`config.mk`:
```
export PLATFORM = asap7
export DESIGN_NAME = manchester_encoder
export DESIGN_NICKNAME = d
export VERILOG_FILES = /design/src/rtl/manchester_encoder.sv
export SDC_FILE = /design/constraint.sdc
export NUM_CORES = 1
export LEC_CHECK = 0
export BUFFER_PORTS_ARGS = -buffer_cell BUFx2_ASAP7_75t_R
export CORE_ASPECT_RATIO = 0.9
export CORE_MARGIN = 2
export CORE_UTILIZATION = 59
export CORNER = WC
export CTS_CLUSTER_DIAMETER = 5
export DETAILED_ROUTE_END_ITERATION = 6
export GPL_ROUTABILITY_DRIVEN = 0
export PLACE_DENSITY = 0.82
export SYNTH_ARGS = -nofsm -noshare
export SYNTH_HDL_FRONTEND = slang
export SYNTH_SLANG_ARGS = --single-unit
```
`constraint.sdc`:
```
# times in ps, capacitances in fF
create_clock -name clk -period 540 [get_ports clk]
set_input_delay 54 -clock clk [delete_from_list [all_inputs] [get_ports clk]]
set_output_delay 54 -clock clk [all_outputs]
set_load 2 [all_outputs]
```
`src/rtl/manchester_encoder.sv`:
```
// Manchester transmitter: serializes DATA_WIDTH-bit words MSB first, BIT_LENGTH clocks per bit.
// Define MANCHESTER_ENCODER_PREAMBLE_EN to prefix each word accepted from idle with a 1,0 sync preamble.
module manchester_encoder #(
  parameter int BIT_LENGTH = 24,
  parameter int DATA_WIDTH = 24
) (
  input  logic                  clk,
  input  logic                  rst_n,
  input  logic [DATA_WIDTH-1:0] in_data,
  input  logic                  in_valid,
  output logic                  in_ready,
  output logic                  out,
  output logic                  out_busy,
  output logic                  out_done
);

  localparam int H  = BIT_LENGTH / 2;
  localparam int PW = (H > 1) ? $clog2(H) : 1;
  localparam int BW = (DATA_WIDTH > 1) ? $clog2(DATA_WIDTH) : 1;
  localparam logic [PW-1:0] PH_LAST = PW'(H - 1);
  localparam logic [BW-1:0] BIT_MSB = BW'(DATA_WIDTH - 1);

`ifdef MANCHESTER_ENCODER_PREAMBLE_EN
  typedef enum logic [1:0] {S_IDLE = 2'd0, S_DATA = 2'd1, S_PRE = 2'd2} state_t;
`else
  typedef enum logic [1:0] {S_IDLE = 2'd0, S_DATA = 2'd1} state_t;
`endif

  state_t                state_q, state_d;
  logic [PW-1:0]         phase_q, phase_d;
  logic                  half_q, half_d;
  logic [BW-1:0]         bit_q, bit_d;
  logic [DATA_WIDTH-1:0] shift_q, shift_d;
  logic                  out_q, out_d;
  logic                  busy_q, busy_d;
  logic                  done_q, done_d;

  logic last_cycle;
  logic hs;

  assign last_cycle = half_q && (phase_q == PH_LAST) && (bit_q == '0);
  assign in_ready   = rst_n && ((state_q == S_IDLE) || ((state_q == S_DATA) && last_cycle));
  assign hs         = in_valid && in_ready;

  always_comb begin
    state_d = state_q;
    phase_d = phase_q;
    half_d  = half_q;
    bit_d   = bit_q;
    shift_d = shift_q;
    case (state_q)
      S_IDLE: begin
        if (hs) begin
          shift_d = in_data;
          phase_d = '0;
          half_d  = 1'b0;
`ifdef MANCHESTER_ENCODER_PREAMBLE_EN
          state_d = S_PRE;
          bit_d   = BW'(1);
`else
          state_d = S_DATA;
          bit_d   = BIT_MSB;
`endif
        end
      end
      default: begin
        if (phase_q != PH_LAST) begin
          phase_d = phase_q + 1'b1;
        end else begin
          phase_d = '0;
          half_d  = ~half_q;
          if (half_q) begin
            if (bit_q != '0) begin
              bit_d = bit_q - 1'b1;
              if (state_q == S_DATA) shift_d = {shift_q[DATA_WIDTH-2:0], 1'b0};
            end else if ((state_q == S_DATA) && hs) begin
              // back-to-back word: reload without leaving DATA so no gap appears
              shift_d = in_data;
              bit_d   = BIT_MSB;
            end else if (state_q == S_DATA) begin
              state_d = S_IDLE;
              bit_d   = '0;
            end else begin
              state_d = S_DATA;
              bit_d   = BIT_MSB;
            end
          end
        end
      end
    endcase
  end

  // Outputs are decoded from the next state so they register in step with it.
  always_comb begin
    out_d = 1'b0;
    case (state_d)
      S_DATA: out_d = shift_d[DATA_WIDTH-1] ^ half_d;
`ifdef MANCHESTER_ENCODER_PREAMBLE_EN
      S_PRE:  out_d = bit_d[0] ^ half_d;
`endif
      default: out_d = 1'b0;
    endcase
    busy_d = (state_d != S_IDLE);
    done_d = (state_d == S_DATA) && half_d && (phase_d == PH_LAST) && (bit_d == '0);
  end

  always_ff @(posedge clk) begin
    if (!rst_n) begin
      state_q <= S_IDLE;
      phase_q <= '0;
      half_q  <= 1'b0;
      bit_q   <= '0;
      shift_q <= '0;
      out_q   <= 1'b0;
      busy_q  <= 1'b0;
      done_q  <= 1'b0;
    end else begin
      state_q <= state_d;
      phase_q <= phase_d;
      half_q  <= half_d;
      bit_q   <= bit_d;
      shift_q <= shift_d;
      out_q   <= out_d;
      busy_q  <= busy_d;
      done_q  <= done_d;
    end
  end

  assign out      = out_q;
  assign out_busy = busy_q;
  assign out_done = done_q;

endmodule

```
==> results of run 1 <==
## cells by family (layout without fill, tap and decap cells)
group / after synthesis / count (layout)
simple gates: 68 / 68
compound gates: 77 / 77
buf+inv: 78 / 87
flops: 39 / 39
## worst min path at each step
stage | start | to | slack [ps] | cells past startpoint
finish | in_data[0] | shift_q[0] | 27 | 3
global route | in_data[0] | shift_q[0] | 21 | 3
CTS | in_data[0] | shift_q[0] | 27 | 3
detailed placement | shift_q[8] | shift_q[8] | 113 | 2
global placement | shift_q[3] | shift_q[3] | 113 | 2
floorplan | rst_n | state_q[0] | 62 | 1
## tightest hold or removal path: cells and delay by family
kind,cells,cell delay [ps]
AO/OA/AOI/OAI,1,32
buffers and inverters,1,24
AND/OR/NAND/NOR,1,28
## registers in the layout, indices dropped and copies added (netlist names)
signal and cells:
bit_q 5, half_q 1, out 1, out_busy 1
out_done 1, phase_q 4, shift_q 24, state_q 2
## metrics by stage
| stage | setup slack [ps] | hold slack [ps] | utilization [%] | cell area [µm²] | power (mW) |
|---|---|---|---|---|---|
| 2_1_floorplan | 52.7 | 61.6 | - | 34.0 | 0.112 |
| 3_3_place_gp | 68.5 | 113 | 60.3 | 33.6 | 0.108 |
| 3_5_place_dp | 60.9 | 113 | 60.3 | 33.6 | 0.108 |
| 4_1_cts | 2.51 | 26.6 | 61.8 | 34.5 | 0.145 |
| 5_1_grt | 17.5 | 20.8 | 62.1 | 34.6 | 0.150 |
| 6_report | 28.5 | 27.0 | 62.1 | 34.6 | 0.145 |
## routing by layer
layer,wire length (µm),part of all wire [%],vias to the layer above
M2,249,41,1255
M6,0,0,0
M3,249,41,169
M7,0,0,-
M5,34,5.6,0
M1,-,-,936
M4,69,11,27
## cell type report
| class | count | area (µm²) | area share [%] |
|---|---|---|---|
| Multi-Input combinational cell | 145 | 16.3 | 47.1 |
| Clock inverter | 1 | 0.0729 | 0.211 |
| Clock buffer | 7 | 0.685 | 1.98 |
| Timing Repair Buffer | 41 | 2.99 | 8.64 |
| Tap cell | 52 | 1.52 | 4.38 |
| Sequential cell | 39 | 11.4 | 32.9 |
| Inverter | 38 | 1.68 | 4.85 |
## placed cells by master (no fill, tap or decap)
cell / Yosys / layout
BUFx2: 15 / 46
AND3x2: 1 / 1
OA22x2: 1 / 1
OR4x1: 3 / 3
OA21x2: 15 / 15
OR5x1: 3 / 3
AND2x2: 11 / 11
INVx1: 37 / 37
AND4x1: 7 / 7
OAI21x1: 2 / 2
NAND3x1: 1 / 1
INVx2: 1 / 1
DFFHQNx1: 39 / 39
OA211x2: 28 / 28
AO21x1: 6 / 6
AND2x4: 1 / 1
AO32x1: 1 / 1
AND5x1: 4 / 4
OR2x2: 5 / 5
AO221x1: 23 / 23
AND3x1: 5 / 5
NOR2x1: 10 / 10
AOI21x1: 1 / 1
NOR3x1: 2 / 2
NAND2x1: 10 / 10
INVx3: 0 / 1
OR3x1: 3 / 3
BUFx10: 0 / 1
AND5x2: 2 / 2
BUFx4f: 0 / 1
## cells in the mapped netlist (all sizes together)
library cell  count
BUF              40
DFFHQN           39
INV              38
OA211            28
AO221            23
OA21             15
AND2             12
NAND2            10
NOR2             10
AND4              7
AND3              6
AND5              6
AO21              6
OR2               5
OR3               3
OR4               3
OR5               3
NOR3              2
OAI21             2
AO32              1
AOI21             1
NAND3             1
OA22              1
## report_power, final
group | switching [mW] | total, mW | internal (mW)
clock | 0.0222 | 0.0390 | 0.0167
combinational | 0.0142 | 0.0305 | 0.0160
sequential | 0.00223 | 0.0760 | 0.0736
## repair_timing
action,in CTS,in global routing
hold buffers,0,0
pin swaps,0,1
setup buffers,1,2
endpoints found under the setup margin,1,1
==> out/results.tsv, run 1 <==
metric	value	unit
run_status	finished clean	
vdd_ir_drop_max	1.14	mV
slew_headroom	33.3	%
synth_compound_gate_area_share	27.4	%
clk-insertion-delay-late	81	ps
worst_path_dominant_cell_family	simple AND/OR/NAND/NOR gates	
dpl.hpwl	437	µm
cp.arrival	458	ps
post_synth_and_or_nand_nor_area_fraction	20.6	%
worst_ep_required_time	486	ps
final_layout_size_suffix_gt1_share	42.1	%
post-synth-top-area-fraction	33.5	%
fill_cells	291	
worstSetupEndpoint	in_ready	
area_added_between_synthesis_and_finish	1.89	%
finClkSkew	9.54	ps
report.final.hold_viol_count	0	
post_synthesis_net_count	289	
non_filler_instance_count_after_layout	323	
critPathKind	flip-flop to output pin	
synth_area_leader_cell	DFFHQNx1	
detailroute.via_count	2387	
dp_cells	312	
critPathLaunchType	flip-flop	
pwr_density_cell	4200	nW/µm²
drc	0	
final_max_slew_viol_count	0	
postSynthRegisterBits	39	
synth_comb_area_leader	compound AO/OA/AOI/OAI gates	
clockBufferDepth	2	
clkSlewWorstSetupHoldPaths	57	ps
globalRoutem4Util	2.00	%
yosysWarnings	1	
detail-route-antenna-nets	0	
numPortBuffers	30	
postSynthCellCount	262	
synth.lib_cells_used.distinct	29	
critical_path_depth	5	
globalRouteTotalUtil	5.32	%
setup.worst_path.end_class	output pin	
setup-violations-final	0	
grt_use_m2	12.8	%
setup_repair_after_global_routing_missed_its_margin	false	
synth-seq-area-share	33.5	%
final.period_utilization	94.7	%
core_area	55.7	µm²
root_buffer	BUFx2	
synth_fa_ha_area_share	0	%
die_w	12.0	µm
design.portCount	31	
drt_pre_antenna_iters	4	
critical-path-max-stage-delay	111	ps
wl	603	µm
detailedRoute.firstIterationViolations	154	
critical-path-top-cell-by-count	AND5x2	
first_global_vias	2054	
max_cap_violations	0	
grt_overflow_total	0	
tightest_slew	213	ps
sum_of_buffers_and_inverters_on_the_critical_path	1	
setup.reg_to_reg.worst_slack	57	ps
floorplan.rows	26	
tritoncts	done	
grt-busiest-layer	M2	
start_util	60.9	%
r2r.worst_path.cells	6	
synthesis.area	34.0	µm²
hold_class	primary input to flip-flop	
layout_min_cycle_time	512	ps
post_drt_wl_per_cell	1.87	µm
avgSynthCellArea	0.130	µm²
yosys-top-cells-area	DFFHQNx1, AO221x1, BUFx6f	
floorplan.die.height	11.2	µm
achievable-frequency	1950	MHz
antenna-diode-count	0	
floorplan.die_area	134	µm²
crit_start	bit_q[2]	
tritoncts.num_buffers	5	
cts.htree.levels	2	
cts_sinks	39	
crit_chain	AND5x2, AND5x2, OR2x2, AND3x1, BUFx2	
fin_nets	297	
power.static_leakage	380	nW
critPathSlowestCell	DFFHQNx1	
grt_start_max_net_pins	34	
grtUsagem3	9.17	%
post_synth_xor_area_fraction	0	%
vias_per_cell	7.39	
regToRegEndpoint	shift_q[12]	
regToRegStartpoint	bit_q[2]	
fin_tns_setup	0	ps
cts-resized-gates	0	
critical_path_peak_fanout	8	
global_route_wire_length_before_repair	955	µm
Note: power is estimated with default switching activity, not from simulation.
==> run 2: changes to the inputs <==
--- a/config.mk
+++ b/config.mk
@@ -5,15 +5,17 @@
 export SDC_FILE = /design/constraint.sdc
 export NUM_CORES = 1
 export LEC_CHECK = 0
+export ABC_AREA = 1
 export BUFFER_PORTS_ARGS = -buffer_cell BUFx2_ASAP7_75t_R
 export CORE_ASPECT_RATIO = 0.9
 export CORE_MARGIN = 2
-export CORE_UTILIZATION = 59
+export CORE_UTILIZATION = 58
 export CORNER = WC
 export CTS_CLUSTER_DIAMETER = 5
 export DETAILED_ROUTE_END_ITERATION = 6
 export GPL_ROUTABILITY_DRIVEN = 0
-export PLACE_DENSITY = 0.82
+export PLACE_DENSITY = 0.81
+export REMOVE_ABC_BUFFERS = 1
 export SYNTH_ARGS = -nofsm -noshare
 export SYNTH_HDL_FRONTEND = slang
 export SYNTH_SLANG_ARGS = --single-unit
==> out/results.tsv, run 2 <==
metric	value	unit
critical_path_peak_fanout	23	
fill_cells	301	
floorplan.die_area	133	µm²
final_cell_mix	BUFx2, INVx1, DFFHQNx1	
grt_start_max_net_pins	28	
detailroute.wirelength.m4	69	µm
final_layout_size_suffix_gt1_share	35.1	%
power.static_leakage	447	nW
hold_class	primary input to flip-flop	
run_status	finished clean	
start_util	62.1	%
regMostFlops	shift_q	
layout.cells.most_common	BUFx2	
final_max_slew_viol_count	0	
synth-seq-area-share	34.4	%
fin_nets	328	
top_regs	shift_q (24), bit_q (5), phase_q (4)	
grt_overflow_total	0	
setup_repair_after_global_routing_missed_its_margin	false	
comb_power_share	23.4	%
power.internal	0.103	mW
max_cap_violations	0	
cts.htree.levels	2	
synth_compound_gate_area_share	27.0	%
synthesis.area	33.1	µm²
drc	0	
post_synth_xor_area_fraction	0.970	%
achievable-frequency	1930	MHz
antenna-diode-count	0	
layout_min_cycle_time	518	ps
global_route_wire_length_before_repair	999	µm
synth.lib_cells_used.distinct	30	
floorplan.rows	25	
die_w	12.0	µm
post_synth_and_or_nand_nor_area_fraction	27.2	%
report.final.hold_viol_count	0	
worst_ep_required_time	486	ps
dpl.hpwl	439	µm
synth_comb_area_leader	simple AND/OR/NAND/NOR gates	
routedLengthm2	226	µm
first_global_vias	2245	
synth_fa_ha_area_share	0	%
synth.most_common_cell	INVx1	
design.portCount	31	
postSynthRegisterBits	39	
clk-insertion-delay-late	78	ps
crit_chain	NAND2x2, NOR2x2, NAND2x2, OAI21x1, AND2x2, BUFx3, BUFx2	
largest_register_ff_count	24	
tightest_slew	147	ps
share_clk_of_total_power	25.6	%
tritoncts.num_buffers	5	
placement.cell_area	35.6	µm²
cts-resized-gates	0	
p_sw	0.0414	mW
vdd_ir_drop_max	1.01	mV
globalRouteTotalUtil	5.73	%
hold_buffers	0	
netSwitchingFraction	28.5	%
yosys_most_used_dff	DFFHQNx1	
fin_tns_setup	0	ps
dpl_worst_slack	53.3	ps
clockBufferDepth	2	
postSynth.asyncResetShare	0	%
tritoncts	done	
pwr_density_cell	3950	nW/µm²
yosys-top-cells-count	INVx1, DFFHQNx1, AND2x2, AO21x1, AO32x1	
postSynthCellCount	268	
drt_pre_antenna_iters	4	
critPathLaunchType	flip-flop	
critPathKind	flip-flop to output pin	
post-synth-top-area-fraction	34.4	%
slew_headroom	54.2	%
yosys-top-cells-area	DFFHQNx1, AO32x1, AND2x2	
critPathSlowestCell	DFFHQNx1	
stdcell_area	36.7	µm²
core_area	53.2	µm²
detailedRoute.firstIterationViolations	81	
wl	597	µm
finClkSkew	6.93	ps
avgSynthCellArea	0.123	µm²
final.period_utilization	95.9	%
critical-path-top-cell-by-count	NAND2x2	
numPortBuffers	30	
m3_wirelength	271	µm
detailroute.via_count	2394	
root_buffer	BUFx2	
layout_setup_ws	22.1	ps
report.power.total	0.145	mW
floorplan.die.height	11.2	µm
synth_area_leader_cell	DFFHQNx1	
area_added_between_synthesis_and_finish	11.1	%
setup.worst_path.end_class	output pin	
setup-violations-final	0	
post_drt_wl_per_cell	1.70	µm
cp.arrival	464	ps
cts_sinks	39	
critical-path-max-stage-delay	115	ps
clkSlewWorstSetupHoldPaths	51	ps
vias_per_cell	6.80	
yosysWarnings	1	
share_seq_of_total_power	51.0	%
detail-route-antenna-nets	0	
run 2: final cells by class:
class	count	area, µm²	share of cell area, %
multi-input cells	170	18.3	49.7
flip-flops and latches	39	11.4	31.0
repair buffers	39	2.86	7.78
inverters	46	2.07	5.64
well taps	50	1.46	3.97
clock buffers	8	0.714	1.95
run 2: final timing paths:
| path | to | cells after the start | slack [ps] | from |
|---|---|---|---|---|
| hold reg to reg | bit_q[2] | 3 | 105 | bit_q[2] |
| hold / removal | bit_q[3] | 3 | 24 | rst_n |
| setup / recovery | in_ready | 7 | 22 | bit_q[1] |
| setup reg to reg | shift_q[15] | 10 | 24 | bit_q[1] |
run 2: power groups by stage:
stage / combinational, mW / clock (mW) / sequential, mW
2_1_floorplan: 0.0256 / 0 / 0.0767
3_3_place_gp: 0.0326 / 0 / 0.0768
3_5_place_dp: 0.0329 / 0 / 0.0769
4_1_cts: 0.0331 / 0.0378 / 0.0740
5_1_grt: 0.0356 / 0.0398 / 0.0741
6_report: 0.0339 / 0.0371 / 0.0739
run 2: metal layers:
metal	global-route usage (%)	part of all wire, %
M5	2.44	4.9
M2	13.1	38
M3	10.1	45
M7	0	0
M4	2.32	12
M6	0	0
run 2: stage by stage:
step | instances | utilization (%) | hold WS [ps]
2_1_floorplan | 255 | - | 59.0
3_3_place_gp | 339 | 67.0 | 104
3_5_place_dp | 339 | 67.0 | 103
4_1_cts | 347 | 68.3 | 22.0
5_1_grt | 352 | 69.0 | 21.3
6_report | 352 | 69.0 | 23.7
run 2: cell families (layout without fill, tap and decap cells):
logic type      count (synthesis)  after routing
simple gates                   85             85
compound gates                 83             83
buf+inv                        59             93
flops                          39             39
xor+xnor                        2              2
run 2: repair_timing:
| item | 4_1_cts | 5_1_grt |
|---|---|---|
| setup buffers | 0 | 5 |
| endpoints found under the setup margin | 0 | 1 |
| endpoints found under the hold margin | 0 | 0 |
run 2: worst max-delay path: cells and delay by family, from the launching register on:
family	cells	cell delay (ps)
AND/OR/NAND/NOR	4	145
flip-flops	1	115
buffers and inverters	2	95
AO/OA/AOI/OAI	1	27
==> run 3: changes to the inputs <==
--- a/config.mk
+++ b/config.mk
@@ -14,6 +14,7 @@
 export CTS_CLUSTER_DIAMETER = 5
 export DETAILED_ROUTE_END_ITERATION = 6
 export GPL_ROUTABILITY_DRIVEN = 0
+export GPL_TIMING_DRIVEN = 0
 export PLACE_DENSITY = 0.81
 export REMOVE_ABC_BUFFERS = 1
 export SYNTH_ARGS = -nofsm -noshare
==> out/results.tsv, run 3 (synthesis results as in run 2) <==
metric	value	unit
stdcell_area	36.2	µm²
setup.worst_path.end_class	flip-flop	
critical_path_peak_fanout	24	
final_layout_size_suffix_gt1_share	33.1	%
regMostFlops	shift_q	
dpl_worst_slack	-9.62	ps
cp.arrival	573	ps
m3_wirelength	259	µm
grt_overflow_total	0	
max_cap_violations	0	
final_cell_mix	INVx1, DFFHQNx1, BUFx2	
floorplan.die_area	133	µm²
layout_min_cycle_time	513	ps
start_util	62.1	%
cts_sinks	39	
floorplan.rows	25	
clkSlewWorstSetupHoldPaths	55	ps
clockBufferDepth	2	
achievable-frequency	1950	MHz
top_regs	shift_q (24), bit_q (5), phase_q (4)	
fill_cells	299	
final.period_utilization	95.1	%
pwr_density_cell	4030	nW/µm²
finClkSkew	7.84	ps
design.portCount	31	
setup-violations-final	0	
seq_area	11.4	µm²
run_status	finished clean	
timing.hold.ws	26.6	ps
numPortBuffers	30	
drt_pre_antenna_iters	4	
root_buffer	BUFx2	
layout_setup_ws	26.7	ps
core_area	53.2	µm²
vias_per_cell	6.67	
detail-route-antenna-nets	0	
dpl.hpwl	423	µm
fin_nets	319	
antenna-diode-count	0	
global_route_wire_length_before_repair	951	µm
wl	573	µm
floorplan.die.height	11.2	µm
die_w	12.0	µm
post-cts-setup-buffer-count	0	
non_filler_instance_count_after_layout	343	
first_global_vias	2140	
final_util	67.9	%
area_added_between_synthesis_and_finish	9.40	%
vdd_ir_drop_max	1.30	mV
tritoncts.num_buffers	5	
layout.cells.most_common	INVx1	
power.static_leakage	438	nW
critPathLaunchType	flip-flop	
detailroute.wirelength.m4	54	µm
grt_start_max_net_pins	30	
tightest_slew	170	ps
placement.cell_area	35.3	µm²
clk-insertion-delay-late	80	ps
final_max_slew_viol_count	0	
report.final.hold_viol_count	0	
multi_input_area	18.3	µm²
report.power.total	0.146	mW
setup_repair_after_global_routing_missed_its_margin	false	
dp_cells	335	
detailedRoute.firstIterationViolations	99	
detailroute.via_count	2288	
fin_tns_setup	0	ps
tritoncts	done	
slew_headroom	46.9	%
hold_class	primary input to flip-flop	
drc	0	
cts.htree.levels	2	
routedLengthm2	225	µm
worst_ep_required_time	599	ps
critPathKind	flip-flop to flip-flop	
globalRouteTotalUtil	5.39	%
post_drt_wl_per_cell	1.67	µm
largest_register_ff_count	24	
==> run 3: metal layers <==
layer  vias to the layer above  share of wire, %  global-route usage (%)
M1                         939                 -                       -
M2                        1194                39                    12.3
M3                         128                45                    9.84
M4                          27               9.4                    1.92
M5                           0               5.8                    2.32
M6                           0                 0                       0
M7                           -                 0                       0
==> run 3: report_power, final <==
group / internal (mW) / total [mW] / switching [mW]
combinational: 0.0144 / 0.0326 / 0.0179
clock: 0.0168 / 0.0390 / 0.0222
sequential: 0.0718 / 0.0740 / 0.00206
total: 0.103 / 0.146 / 0.0422
==> run 3: path summary, 6_finish.rpt <==
check             start  slack (ps)  depth (start not counted)     endpoint
max            bit_q[0]          27                          9  shift_q[16]
min          in_data[0]          27                          3   shift_q[0]
max reg2reg    bit_q[0]          27                          9  shift_q[16]
min reg2reg    bit_q[2]         102                          3     bit_q[2]
==> run 3: area by class of cell <==
cell class                      instances  area share, %
Inverter                               46           5.73
Sequential cell                        39           31.5
Tap cell                               50           4.03
Timing Repair Buffer                   30           6.05
Multi-Input combinational cell        170           50.6
Clock buffer                            7           1.90
Clock inverter                          1          0.202
==> run 3: repair_timing <==
item	CTS	global route
endpoints found under the setup margin	0	3
gates resized for setup	0	1
hold buffers	0	0
==> run 3: worst max-delay path: stages, from the launching register on <==
cell and delay, ps:
DFFHQNx1 114, NAND2x2 43, NOR2x2 33, NAND2x2 39, OAI21x1 38, NAND3x2 44, AND3x1 52, OR2x6 51
AND2x2 41, OA21x2 31
